### src/rtl/spi_reg_burst.sv
// SPI mode-0 slave bridging a host to a peripheral register bus, with
// configurable address/data widths, burst transfers and a read strobe.
module spi_reg_burst #(
    parameter int ADDR_W      = 4,
    parameter int DATA_W      = 8,
    parameter int AUTO_INC    = 1,
    parameter int SYNC_STAGES = 2
) (
    input  logic              clk,
    input  logic              rst_n,
    input  logic              spi_clk,
    input  logic              spi_cs_n,
    input  logic              spi_mosi,
    output logic              spi_miso,
    output logic [ADDR_W-1:0] reg_addr,
    input  logic [DATA_W-1:0] reg_data_i,
    output logic [DATA_W-1:0] reg_data_o,
    output logic              reg_data_o_dv,
    output logic              reg_rd_strobe,
    output logic              busy
);

    localparam int HDR_W = 8 * ((ADDR_W + 8) / 8);
    localparam int MAX_W = (HDR_W > DATA_W) ? HDR_W : DATA_W;
    localparam int CNT_W = $clog2(MAX_W + 1);
    localparam logic [CNT_W-1:0] HDR_LAST  = CNT_W'(HDR_W - 1);
    localparam logic [CNT_W-1:0] DATA_LAST = CNT_W'(DATA_W - 1);

    typedef enum logic [1:0] {
        S_IDLE = 2'd0,
        S_HDR  = 2'd1,
        S_WR   = 2'd2,
        S_RD   = 2'd3
    } state_t;

    logic [SYNC_STAGES-1:0] sck_sync_q;
    logic [SYNC_STAGES-1:0] cs_sync_q;
    logic [SYNC_STAGES-1:0] mosi_sync_q;

    logic              sck_prev_q;
    logic              cs_prev_q;
    state_t            state_q;
    logic [CNT_W-1:0]  bit_cnt_q;
    logic              rw_q;
    logic [ADDR_W-1:0] addr_sh_q;
    logic [DATA_W-1:0] shift_q;
    logic              wr_pend_q;
    logic              rd_load_q;
    logic [ADDR_W-1:0] addr_q;
    logic [DATA_W-1:0] data_o_q;
    logic              dv_q;
    logic              strobe_q;
    logic              miso_q;
    logic              busy_q;

    logic              sck_s;
    logic              cs_s;
    logic              mosi_s;
    logic              sck_rise_s;
    logic              sck_fall_s;
    logic              cs_fall_s;
    logic [ADDR_W-1:0] addr_next_s;
    logic [DATA_W-1:0] shift_in_s;

    assign sck_s       = sck_sync_q[SYNC_STAGES-1];
    assign cs_s        = cs_sync_q[SYNC_STAGES-1];
    assign mosi_s      = mosi_sync_q[SYNC_STAGES-1];
    assign sck_rise_s  = sck_s & ~sck_prev_q;
    assign sck_fall_s  = ~sck_s & sck_prev_q;
    assign cs_fall_s   = ~cs_s & cs_prev_q;
    assign addr_next_s = (addr_sh_q << 1) | ADDR_W'(mosi_s);
    assign shift_in_s  = (shift_q << 1) | DATA_W'(mosi_s);

    // Input synchronisers; chip select idles high so reset cannot fake a frame start
    always_ff @(posedge clk or negedge rst_n) begin
        if (!rst_n) begin
            sck_sync_q  <= '0;
            cs_sync_q   <= '1;
            mosi_sync_q <= '0;
        end else begin
            sck_sync_q  <= {sck_sync_q[SYNC_STAGES-2:0], spi_clk};
            cs_sync_q   <= {cs_sync_q[SYNC_STAGES-2:0], spi_cs_n};
            mosi_sync_q <= {mosi_sync_q[SYNC_STAGES-2:0], spi_mosi};
        end
    end

    // Frame FSM with bus-side write commit and read prefetch pipelines
    always_ff @(posedge clk or negedge rst_n) begin
        if (!rst_n) begin
            sck_prev_q <= 1'b0;
            cs_prev_q  <= 1'b1;
            state_q    <= S_IDLE;
            bit_cnt_q  <= '0;
            rw_q       <= 1'b0;
            addr_sh_q  <= '0;
            shift_q    <= '0;
            wr_pend_q  <= 1'b0;
            rd_load_q  <= 1'b0;
            addr_q     <= '0;
            data_o_q   <= '0;
            dv_q       <= 1'b0;
            strobe_q   <= 1'b0;
            miso_q     <= 1'b0;
            busy_q     <= 1'b0;
        end else begin
            sck_prev_q <= sck_s;
            cs_prev_q  <= cs_s;
            dv_q       <= 1'b0;
            strobe_q   <= 1'b0;
            wr_pend_q  <= 1'b0;
            rd_load_q  <= 1'b0;

            // A completed word is committed even if the frame has just closed
            if (wr_pend_q) begin
                data_o_q <= shift_q;
                dv_q     <= 1'b1;
            end
            if (dv_q && (AUTO_INC != 0)) begin
                addr_q <= addr_q + ADDR_W'(1);
            end

            case (state_q)
                S_IDLE: begin
                    bit_cnt_q <= '0;
                    miso_q    <= 1'b0;
                    if (cs_fall_s) begin
                        state_q <= S_HDR;
                        busy_q  <= 1'b1;
                    end else begin
                        busy_q  <= 1'b0;
                    end
                end
                S_HDR, S_WR, S_RD: begin
                    if (cs_s) begin
                        state_q   <= S_IDLE;
                        busy_q    <= 1'b0;
                        bit_cnt_q <= '0;
                        miso_q    <= 1'b0;
                    end else if (state_q == S_HDR) begin
                        if (sck_rise_s) begin
                            addr_sh_q <= addr_next_s;
                            if (bit_cnt_q == '0) begin
                                rw_q <= mosi_s;
                            end
                            if (bit_cnt_q == HDR_LAST) begin
                                bit_cnt_q <= '0;
                                addr_q    <= addr_next_s;
                                if (rw_q) begin
                                    state_q <= S_WR;
                                end else begin
                                    state_q   <= S_RD;
                                    rd_load_q <= 1'b1;
                                end
                            end else begin
                                bit_cnt_q <= bit_cnt_q + CNT_W'(1);
                            end
                        end
                    end else if (state_q == S_WR) begin
                        if (sck_rise_s) begin
                            shift_q <= shift_in_s;
                            if (bit_cnt_q == DATA_LAST) begin
                                bit_cnt_q <= '0;
                                wr_pend_q <= 1'b1;
                            end else begin
                                bit_cnt_q <= bit_cnt_q + CNT_W'(1);
                            end
                        end
                    end else begin
                        if (rd_load_q) begin
                            shift_q  <= reg_data_i;
                            miso_q   <= reg_data_i[DATA_W-1];
                            strobe_q <= 1'b1;
                        end else if (sck_rise_s) begin
                            if (bit_cnt_q == DATA_LAST) begin
                                bit_cnt_q <= '0;
                                rd_load_q <= 1'b1;
                                if (AUTO_INC != 0) begin
                                    addr_q <= addr_q + ADDR_W'(1);
                                end
                            end else begin
                                bit_cnt_q <= bit_cnt_q + CNT_W'(1);
                            end
                        end else if (sck_fall_s && (bit_cnt_q != '0)) begin
                            // No shift on the fall after a word boundary: the fresh MSB must hold
                            shift_q <= shift_q << 1;
                            miso_q  <= shift_q[DATA_W-2];
                        end
                    end
                end
                default: begin
                    state_q <= S_IDLE;
                end
            endcase
        end
    end

    assign spi_miso      = miso_q;
    assign reg_addr      = addr_q;
    assign reg_data_o    = data_o_q;
    assign reg_data_o_dv = dv_q;
    assign reg_rd_strobe = strobe_q;
    assign busy          = busy_q;

endmodule
### config.mk
export PLATFORM = asap7
export DESIGN_NAME = spi_reg_burst
export DESIGN_NICKNAME = d
export VERILOG_FILES = /design/src/rtl/spi_reg_burst.sv
export SDC_FILE = /design/constraint.sdc
export NUM_CORES = 1
export LEC_CHECK = 0
export BUFFER_PORTS_ARGS = -buffer_cell BUFx2_ASAP7_75t_R
export CAP_MARGIN = 15
export CORE_MARGIN = 1.2
export CORE_UTILIZATION = 63
export CORNER = TC
export CTS_CLUSTER_SIZE = 12
export DETAILED_ROUTE_END_ITERATION = 10
export GPL_ROUTABILITY_DRIVEN = 0
export PLACE_DENSITY = 0.83
export SYNTH_ARGS = -nofsm -noshare
export SYNTH_HDL_FRONTEND = slang
export SYNTH_SLANG_ARGS = --single-unit
export TNS_END_PERCENT = 1
### constraint.sdc
# times in ps, capacitances in fF
create_clock -name clk -period 458 [get_ports clk]
set_clock_uncertainty 20 [all_clocks]
set_input_delay 22.9 -clock clk [delete_from_list [all_inputs] [get_ports clk]]
set_output_delay 22.9 -clock clk [all_outputs]
set_load 5 [all_outputs]
Yosys cells after proc, flatten, opt, wreduce, memory -nomap -nowiden --
Cells that the tools add are included.
Operators by class: bitwise operators 9, reductions and logical operators 11, $add $sub $neg 2, multiplexer cells 59, equal/unequal tests 16
Operators with widths (count):
- 4-bit two-way mux | 16
- 8-bit two-way mux | 5
- 1-bit two-way mux | 29
- 3-bit inequality test, second input constant | 5
- 4-bit AND reduction | 3
- 2-bit two-way mux | 5
- 4-bit by 1-bit adder with 4-bit output, second input constant | 2
- 4-bit inequality test, second input constant | 2
- 8-bit by 1-bit OR with 8-bit output | 1
- 4-bit one-hot mux with 2 select lines | 1
- 2-bit inequality test, second input constant | 3
- 6-bit AND reduction | 1
- 5-bit inequality test, second input constant | 1
- 5-bit AND reduction | 1
- 2-bit equality test, second input constant | 2
- 4-bit by 3-bit equality test with 1-bit output, second input constant | 1
- 4-bit zero test | 1
- 1-bit inverter | 4
- 4-bit by 1-bit OR with 4-bit output | 1
- 1-bit one-hot mux with 2 select lines | 2
- 2-bit one-hot mux with 2 select lines | 1
- 4-bit nonzero test | 1
- 1-bit AND | 3
- 3-bit by 2-bit inequality test with 1-bit output, second input constant | 1
- other kinds (5) | 5
Word-level totals: word-level logic and storage cells 115, bits in registers 44

Depth between registers and ports, before layout --
Gate-level depths: netlist of run 1.
depth in word-level cells 10, gate-level depth with buffers 7, mapped depth without buffers 5

Worst setup path before layout of run 1 --
No wires, ideal clock.
path kind register -> register, start register bit_cnt_q[1], end register shift_q[0], stages on the path, launching flop included 6, path slack 168.7 ps, arrival time 244.7 ps, path buffers 0, data required time 413.4 ps, path through DFFASRHQNx1 > AND4x2 > OA31x2 > AOI211x1 > OA211x2 > AOI21x1
Between the ends: word-level cells in the longest chain between the ends 4
Ends and longest elaborated chain:
- from (decl) | line 43 | logic [CNT_W-1:0] bit_cnt_q;
- from (signal assigned) | line 155 | bit_cnt_q <= bit_cnt_q + CNT_W'(1);
- from (signal assigned) | line 165 | bit_cnt_q <= bit_cnt_q + CNT_W'(1);
- from (signal assigned) | line 181 | bit_cnt_q <= bit_cnt_q + CNT_W'(1);
- 4-bit nonzero test | line 183 | end else if (sck_fall_s && (bit_cnt_q != '0)) begin
- 1-bit logical AND | line 183
- 3-bit nonzero test (no line)
- 6-bit AND reduction (no line)
- to (signal assigned) | line 160 | shift_q <= shift_in_s;
- to (signal assigned) | line 170 | shift_q <= reg_data_i;
- to (signal assigned) | line 185 | shift_q <= shift_q << 1;
- to (decl) | line 46 | logic [DATA_W-1:0] shift_q;
No other way between the ends. A chain may end at the register's enable or synchronous reset.

Worst setup path after layout of run 1 --
start register state_q[0], end register addr_q[0], in the netlist reg_addr[0]
Between the ends: word-level cells in the longest chain between the ends 5, elaborated cells on any way between the ends 8, classes of those cells 3 x eq/ne; 4 x mux; 1 x reduce/logical
Ends and longest elaborated chain:
- from (decl) | line 42 | state_t state_q;
- from (signal assigned) | line 92 | state_q <= S_IDLE;
- from (signal assigned) | line 127 | state_q <= S_HDR;
- from (signal assigned) | line 135 | state_q <= S_IDLE;
- 2-bit equality test | line 122, 158
- 4-bit two-way mux | line 158 | end else if (state_q == S_WR) begin
- 4-bit two-way mux | line 139 | end else if (state_q == S_HDR) begin
- 4-bit two-way mux | line 134 | if (cs_s) begin
- 4-bit two-way mux (*) | line 122 | case (state_q)
- to (signal assigned) | line 119 | addr_q <= addr_q + ADDR_W'(1);
- to (signal assigned) | line 147 | addr_q <= addr_next_s;
- to (signal assigned) | line 178 | addr_q <= addr_q + ADDR_W'(1);
- to (decl) | line 49 | logic [ADDR_W-1:0] addr_q;
Every way passes the cells marked *; elsewhere a longest branch is shown, timed or not.

==> impl_metrics.tcl, run 1 <==
set metrics [dict create \
    slew_viol_final 0 \
    hpwl_um 404 \
    start_kind "register" \
    syn_area_per_cell_um2 0.149 \
    wl_per_cell_um 1.58 \
    crit_top_cell "AND2x2" \
    cts_resized 0 \
    coreArea_um2 50.0 \
    ir_worst_vdd_v 0.00144 \
    netlist_top_cells_area "DFFASRHQNx1 51%, NAND2x1 6.4%, OA21x2 6.0%, INVx1 4.7%, AND2x2 3.8%" \
    period_share_pct 71.3 \
    synthArstFlopShare_pct 100 \
    reg2reg_depth 5 \
    pwr-share-clk_pct 38.4 \
    yosys_most_used_dff "DFFASRHQNx1" \
    io_buffers 28 \
    rsz0062_at_grt "false" \
    yosysTopAreaCellShare_pct 51.2 \
    crit_buf_inv 0 \
    syn_inst 219 \
    critPathLaunch "state_q[0]" \
    synth.distinct_cells 32 \
    htree_levels 2 \
    vias_per_cell 6.21 \
    sw_frac_of_total_pct 29.8 \
    gr-total-overflow 0 \
    end_kind "register" \
    worst_ep_required_time_ps 478 \
    outcome "finished clean" \
    worstPathArrival_ps 346 \
    first_pass_iters 4 \
    postCtsSetupBuffers 0 \
    cts_tree "built" \
    rows 26 \
    dieArea_um2 91.9 \
    finalNetCount 333 \
    p_comb_share_pct 15.2 \
    drive_above_1_share_pct 37.7 \
    final_common_cell "BUFx2" \
    r2r_slack_ps 132 \
    reg2reg_from "state_q[0]" \
    tightest_slew_ps 126 \
    cts_made_buffers 5 \
    grt_pass1_wl_um 971 \
    p_int_uw 132 \
    die_h_um 9.59 \
    drv_cap 0 \
    max_slew_margin_pct 60.5 \
    max_stage_delay_ps 104 \
    track_usage_pct 8.41 \
    period_minus_slack_ps 326 \
    cts_hold_buf 30 \
    setup_tns_ps 0 \
    max_freq_mhz 3060 \
    cp_max_fo 10 \
    vias 2315 \
    grt_max_degree 29 \
    synth_top_area_cell "DFFASRHQNx1" \
    yosysSeqAreaShare_pct 51.2 \
    cts-root-buf "BUFx2" \
    boundaryPins 29 \
    power_frac_seq_pct 46.3 \
    yosys_warnings 1 \
    insertion_delay_ps 55 \
    grt_pass1_vias 2154 \
    layout_common_cells "65 x BUFx2, 44 x DFFASRHQNx1, 44 x TIEHIx1" \
    syn_to_final_growth_pct 23.8 \
    drt.antenna.violating_nets 0 \
    start_util_pct 65.1 \
    holdWs_ps 0.522 \
    syn_area_um2 32.6 \
    total_power_uw 188 \
    initialDrtViolationCount 44 \
    crit_type "register to register" \
    worstHoldPathType "input pin to async pin" \
    p_leak_uw 0.0306 \
    p_switching_uw 56.1 \
    ys_seq_elements 44 \
    setup-violations-final 0 \
    final-hold-violation-count 0 \
    cts_sinks 44 \
    clk_pin_slew_worst_paths_ps 39 \
    die_w_um 9.59 \
    regToRegEndpoint "reg_addr[0]" \
    pwr_density_cell_nw_per_um2 4670 \
    drt-total-wl_um 588 \
    n_antenna_cell 0 \
    crit_chain "NAND2x1 > AND2x2 > AND2x2 > AO21x1 > AO221x1" \
    drc 0 \
    cpLargestDelayFamily "simple AND/OR/NAND/NOR gates" \
    clockBufferDepth 2 \
    cp_slowest_cell "DFFASRHQNx1" \
]
-- kinds of logic (layout without fill, tap and decap cells) --
kind of cell           count (synthesis)  after routing  share of synthesized area (%)
other                                  1             44                          0.134
AO/OA/AOI/OAI                         64             64                           21.6
buffers and inverters                 46            105                           8.24
flip-flops                            44             44                           51.2
XOR/XNOR                               3              3                           1.48
AND/OR/NAND/NOR                       61             61                           17.3
-- per-stage QoR --
step           setup slack [ps]  cells  cell area (um^2)  utilization, %
2_1_floorplan               169    262              34.4               -
3_3_place_gp                141    333              37.0            74.0
3_5_place_dp                135    333              37.0            74.0
4_1_cts                     133    371              40.2            80.2
5_1_grt                     125    373              40.3            80.5
6_report                    132    373              40.3            80.5
-- flip-flops by register name, indices dropped and copies added, names as in the netlist, 2 cells and up --
name,cells
mosi_sync_q,2
bit_cnt_q,4
shift_q,8
addr_sh_q,3
reg_data_o,8
sck_sync_q,2
reg_addr,4
state_q,2
cs_sync_q,2
-- worst reg2reg max path, delay by kind of cell (launching register included) --
family,cells,stage delay [ps]
flops,1,104
simple gates,3,145
compound gates,2,43
-- worst max-delay path by stage --
stage	to	slack, ps	depth (start not counted)
2_1_floorplan	shift_q[0]	169	5
6_report	reg_addr[0]	132	5
3_3_place_gp	reg_addr[0]	141	5
5_1_grt	reg_addr[0]	125	5
3_5_place_dp	reg_addr[0]	135	5
4_1_cts	reg_addr[0]	133	5
-- cell type report --
type                       count  area (um^2)
clock buffer                   8        0.948
fill                         248         9.74
inverter                      37         1.71
multi-input combinational    128         13.2
sequential                    44         16.7
tap                           52         1.52
tie                           44         1.92
timing repair buffer          60         4.37
-- cells in the mapped netlist (2+ instances only) --
cell         count
OR3x1            6
AND2x2          14
AND3x1           5
NAND2x1         24
NOR3x1           2
INVx1           35
AO21x1          12
OA21x2          19
AND4x1           4
BUFx2            5
OAI21x1          4
AO32x1           6
OA211x2          9
AOI21x1          9
OR2x2            2
DFFASRHQNx1     44
XNOR2x2          2
BUFx6f           3
-- power by group through the flow --
stage | clock (uW) | sequential [uW] | combinational, uW
2_1_floorplan | 0 | 88.4 | 19.5
3_3_place_gp | 0 | 90.0 | 23.4
3_5_place_dp | 0 | 90.0 | 23.6
4_1_cts | 72.4 | 87.2 | 28.0
5_1_grt | 75.5 | 87.4 | 30.3
6_report | 72.3 | 87.2 | 28.6
-- per-layer routing --
layer / vias up / track usage, % / part of all wire [%] / routed length [um]
M1: 883 / - / - / -
M2: 1275 / 17.9 / 35 / 204
M3: 136 / 17.6 / 53 / 311
M4: 21 / 2.40 / 8.8 / 52
M5: 0 / 3.07 / 3.4 / 20
M6: 0 / 0 / 0 / 0
M7: - / 0 / 0 / 0
(Power assumes the default switching activity.)
==> inputs of run 2 (changes only) <==
--- a/config.mk
+++ b/config.mk
@@ -8,12 +8,12 @@
 export BUFFER_PORTS_ARGS = -buffer_cell BUFx2_ASAP7_75t_R
 export CAP_MARGIN = 15
 export CORE_MARGIN = 1.2
-export CORE_UTILIZATION = 63
+export CORE_UTILIZATION = 58
 export CORNER = TC
 export CTS_CLUSTER_SIZE = 12
 export DETAILED_ROUTE_END_ITERATION = 10
 export GPL_ROUTABILITY_DRIVEN = 0
-export PLACE_DENSITY = 0.83
+export PLACE_DENSITY = 0.77
 export SYNTH_ARGS = -nofsm -noshare
 export SYNTH_HDL_FRONTEND = slang
 export SYNTH_SLANG_ARGS = --single-unit
==> constraint.sdc (replaced) <==
# times in ps, capacitances in fF
create_clock -name clk -period 310 [get_ports clk]
set_clock_uncertainty 20 [all_clocks]
set_input_delay 15.5 -clock clk [delete_from_list [all_inputs] [get_ports clk]]
set_output_delay 15.5 -clock clk [all_outputs]
set_load 5 [all_outputs]
==> run 2 against run 1 <==
Net effect: final area is 2.0% higher; via count is essentially flat; hold slack gained 6.8 ps; final cell count increased by 4.0%; highest routed layer unchanged; clock power up 4.8%; largest power group unchanged; largest cell class unchanged; first-iteration DRC count down 14%; sequential share of layout area decreased by 0.79 points; wire length decreased by 1.7%; setup slack lost 120 ps.
==> impl_metrics.tcl, run 2 (synthesis results as in run 1) <==
set metrics [dict create \
    wl_per_cell_um 1.49 \
    clockBufferDepth 2 \
    pwr_density_cell_nw_per_um2 6080 \
    hpwl_um 410 \
    htree_levels 2 \
    initialDrtViolationCount 38 \
    die_h_um 9.89 \
    tightest_slew_ps 114 \
    start_util_pct 60.4 \
    vias 2317 \
    cts_made_buffers 5 \
    finalNetCount 346 \
    cts_hold_buf 34 \
    drt.antenna.violating_nets 0 \
    cts_resized 0 \
    final-hold-violation-count 0 \
    die_w_um 9.89 \
    setup-violations-final 0 \
    drv_cap 0 \
    worstPathArrival_ps 316 \
    final_common_cell "BUFx2" \
    drc 0 \
    drt-total-wl_um 578 \
    clk_pin_slew_worst_paths_ps 44 \
    cts_sinks 44 \
    period_share_pct 96.0 \
    slew_viol_final 0 \
    drive_above_1_share_pct 40.1 \
    io_buffers 28 \
    layout_common_cells "68 x BUFx2, 44 x DFFASRHQNx1, 44 x TIEHIx1" \
    ir_worst_vdd_v 0.00196 \
    coreArea_um2 53.9 \
    gr-total-overflow 0 \
    cts-root-buf "BUFx2" \
    boundaryPins 29 \
    cts_tree "built" \
    n_antenna_cell 0 \
    vias_per_cell 5.97 \
    crit_type "register to register" \
    first_pass_iters 3 \
    dieArea_um2 97.9 \
    worstHoldPathType "input pin to register" \
    rows 27 \
    setup_tns_ps 0 \
    cp_max_fo 8 \
    grt_max_degree 24 \
    rsz0062_at_grt "false" \
    outcome "finished clean" \
    postCtsSetupBuffers 0 \
    max_slew_margin_pct 64.5 \
    end_kind "register" \
    start_kind "register" \
    utilization_pct 76.2 \
    syn_to_final_growth_pct 26.2 \
    grt_pass1_vias 2181 \
    worst_ep_required_time_ps 328 \
    track_usage_pct 7.60 \
    period_minus_slack_ps 297 \
    max_freq_mhz 3360 \
    grt_pass1_wl_um 982 \
    insertion_delay_ps 57 \
    p_leak_uw 0.0318 \
]
==> run 2: changes by cell type in the layout (fill, tap and decap cells not counted) <==
cell and delta:
BUFx3 +10, BUFx2 +3, INVx3 +3, BUFx10 -2
BUFx8 -1
==> run 2: worst paths after layout <==
| path | from | end | slack (ps) | depth (start not counted) |
|---|---|---|---|---|
| max | bit_cnt_q[3] | shift_q[5] | 13 | 5 |
| min | reg_data_i[1] | shift_q[1] | 7 | 6 |
| max reg2reg | bit_cnt_q[3] | shift_q[5] | 13 | 5 |
| min reg2reg | sck_sync_q[0] | sck_sync_q[1] | 24 | 1 |
| max in group asynchronous | rst_n | cs_sync_q[0] | 197 | 5 |
| min in group asynchronous | rst_n | reg_data_o[0] | 9 | 5 |
==> run 2: final cells by class <==
cell class | instances | area [um^2]
clock inverter | 3 | 0.219
sequential | 44 | 16.7
timing repair buffer | 73 | 5.47
multi-input combinational | 128 | 13.2
tap | 54 | 1.57
clock buffer | 5 | 0.365
fill | 296 | 12.8
tie | 44 | 1.92
inverter | 37 | 1.71
==> run 2: worst max-delay path, stage by stage, from the launching register on <==
cell         delay [ps]
DFFASRHQNx1          71
AND4x2               45
OA31x2               33
AOI211x1             39
OA211x2              57
AOI21x1              14
==> run 2: metrics by stage <==
| step | hold WS, ps | total power (uW) | std cells | worst slack [ps] | cell area [um^2] |
|---|---|---|---|---|---|
| floorplan | -31.2 | 160 | 262 | 20.7 | 34.4 |
| global placement | 0.995 | 170 | 345 | 22.0 | 38.0 |
| detailed placement | 0.980 | 170 | 345 | 15.4 | 38.0 |
| CTS | 0.357 | 250 | 387 | 13.5 | 41.0 |
| global route | 5.26 | 258 | 388 | 3.32 | 41.1 |
| finish | 7.27 | 250 | 388 | 12.5 | 41.1 |
==> run 2: routing by layer <==
layer	GRT usage, %	routed length, um
M3	15.7	298
M6	0	0
M7	0	0
M4	2.22	40
M5	2.18	17
M2	16.9	222
==> run 2: power by group <==
part | switching (uW) | total, uW | leakage (uW) | internal (uW)
clock network | 55.3 | 75.8 | 0.000571 | 20.6
registers | 4.61 | 127 | 0.00718 | 122
logic | 25.9 | 47.5 | 0.0240 | 21.6
==> inputs of run 3 (changes only) <==
--- a/config.mk
+++ b/config.mk
@@ -5,14 +5,15 @@
 export SDC_FILE = /design/constraint.sdc
 export NUM_CORES = 1
 export LEC_CHECK = 0
-export BUFFER_PORTS_ARGS = -buffer_cell BUFx2_ASAP7_75t_R
+export BUFFER_PORTS_ARGS = -buffer_cell BUFx4_ASAP7_75t_R
 export CAP_MARGIN = 15
 export CORE_MARGIN = 1.2
 export CORE_UTILIZATION = 58
 export CORNER = TC
-export CTS_CLUSTER_SIZE = 12
+export CTS_CLUSTER_SIZE = 10
 export DETAILED_ROUTE_END_ITERATION = 10
 export GPL_ROUTABILITY_DRIVEN = 0
+export HOLD_SLACK_MARGIN = 12.0
 export PLACE_DENSITY = 0.77
 export SYNTH_ARGS = -nofsm -noshare
 export SYNTH_HDL_FRONTEND = slang
==> run 3 against run 2 <==
Net effect: final area rose by 1.8%; wire length rose by 2.6%; die area did not move; sequential power barely moved; via count rose by 0.91%; critical endpoint is now reg_addr[0]; clock power rose by 16%; register-to-register slack barely moved; core utilization rose by 1.4 points; setup slack got worse by 0.41 ps; power rose by 5.2%.
==> impl_metrics.tcl, run 3 (synthesis results as in run 1) <==
set metrics [dict create \
    reg2reg_depth 5 \
    clk_pin_slew_worst_paths_ps 39 \
    final-hold-violation-count 0 \
    first_pass_iters 3 \
    period_minus_slack_ps 298 \
    period_share_pct 96.1 \
    drv_cap 0 \
    wl_per_cell_um 1.54 \
    grt_max_degree 45 \
    finalNetCount 343 \
    finalWorstSetupSlack_ps 12.1 \
    rows 27 \
    p_leak_uw 0.0341 \
    pwr-share-clk_pct 33.4 \
    tightest_slew_ps 195 \
    start_kind "register" \
    n_antenna_cell 0 \
    slew_viol_final 0 \
    grt_pass1_wl_um 1020 \
    crit_type "register to register" \
    io_buffers 28 \
    cts-root-buf "BUFx2" \
    max_freq_mhz 3360 \
    cts_tree "built" \
    pwr_density_cell_nw_per_um2 6290 \
    p_int_uw 179 \
    drt-total-wl_um 593 \
    wl_m4_um 43 \
    worstHoldPathType "input pin to async pin" \
    hpwl_um 409 \
    p_switching_uw 84.0 \
    setup_tns_ps 0 \
    drt.antenna.violating_nets 0 \
    rsz0062_at_grt "false" \
    worstPathArrival_ps 317 \
    cp_max_fo 10 \
    track_usage_pct 7.80 \
    insertion_delay_ps 56 \
    holdWs_ps 9.10 \
    coreArea_um2 53.9 \
    nFillCells 296 \
    r2r_slack_ps 12 \
    die_h_um 9.89 \
    ir_worst_vdd_v 0.00195 \
    regToRegEndpoint "reg_addr[0]" \
    dieArea_um2 97.9 \
    outcome "finished clean" \
    syn_to_final_growth_pct 28.4 \
    critPathLaunch "state_q[0]" \
    boundaryPins 29 \
    power_frac_seq_pct 48.6 \
    cts_made_buffers 5 \
    max_slew_margin_pct 39.1 \
    drc 0 \
    layout_common_cells "44 x DFFASRHQNx1, 44 x TIEHIx1, 38 x BUFx2" \
    initialDrtViolationCount 87 \
    grt_pass1_vias 2265 \
    gr-total-overflow 0 \
    vias 2338 \
    sw_frac_of_total_pct 31.9 \
    vias_per_cell 6.07 \
    place_ws_ps 15.5 \
    end_kind "register" \
    cts_resized 0 \
    htree_levels 2 \
    p_comb_share_pct 18.0 \
    detail_route.wirelength.m2_um 222 \
    drive_above_1_share_pct 39.6 \
    cts_sinks 44 \
    clockBufferDepth 2 \
    die_w_um 9.89 \
    setup-violations-final 0 \
    start_util_pct 60.4 \
    worst_ep_required_time_ps 330 \
    reg2reg_from "state_q[0]" \
    m3_wirelength_um 310 \
]
==> run 3: cell types whose count changed in the layout (fill, tap and decap cells not counted), sizes merged <==
cell / before / now
INV: 40 / 38
BUF: 78 / 77
==> run 3: layout make-up <==
class / instances / area [um^2] / area share, %
Clock inverter: 1 / 0.0729 / 0.174
Inverter: 37 / 1.71 / 4.08
Tap cell: 54 / 1.57 / 3.77
Clock buffer: 7 / 0.642 / 1.53
Tie cell: 44 / 1.92 / 4.60
Multi-Input combinational cell: 128 / 13.2 / 31.5
Sequential cell: 44 / 16.7 / 39.9
Timing Repair Buffer: 70 / 6.07 / 14.5
==> run 3: repair_timing <==
action | in CTS | in global routing
hold buffers | 32 | 0
endpoints found under the setup margin | 0 | 5
setup buffers | 0 | 1
endpoints found under the hold margin | 55 | 0
==> run 3: how the worst max path moves through the flow <==
| stage | to | slack (ps) | cells after the start |
|---|---|---|---|
| after global placement | shift_q[4] | 19 | 5 |
| final | reg_addr[0] | 12 | 5 |
| after CTS | shift_q[6] | 12 | 5 |
| after floorplan | shift_q[0] | 21 | 5 |
| after detailed placement | shift_q[6] | 15 | 5 |
| after global routing | shift_q[5] | 0.7 | 5 |
==> run 3: critical path, stage by stage, from the launching register on <==
cell and delay, ps:
DFFASRHQNx1 100, NAND2x1 39, AND2x2 44, AND2x2 33, AO21x1 19, AO221x1 24
==> run 3: metrics by stage <==
stage	cells	utilization (%)	instance area [um^2]	total power, uW
3_5_place_dp	344	71.7	38.7	172
3_3_place_gp	344	71.7	38.7	172
4_1_cts	384	77.4	41.7	263
5_1_grt	385	77.5	41.8	271
2_1_floorplan	262	-	34.4	160
6_report	385	77.5	41.8	263
==> run 3: metal layers <==
metal  vias to the layer above  GRT usage [%]  part of all wire, %
M7                           -              0                    0
M6                           0              0                    0
M5                           0           2.26                  3.0
M4                          16           2.26                  7.3
M3                         143           16.8                   52
M2                        1276           16.5                   37
M1                         903              -                    -
==> run 3: power by group through the flow <==
| stage | sequential (uW) | combinational, uW | clock [uW] |
|---|---|---|---|
| 2_1_floorplan | 131 | 28.8 | 0 |
| 3_3_place_gp | 132 | 39.7 | 0 |
| 3_5_place_dp | 132 | 40.0 | 0 |
| 4_1_cts | 128 | 46.7 | 88.5 |
| 5_1_grt | 128 | 50.0 | 93.1 |
| 6_report | 128 | 47.4 | 87.8 |
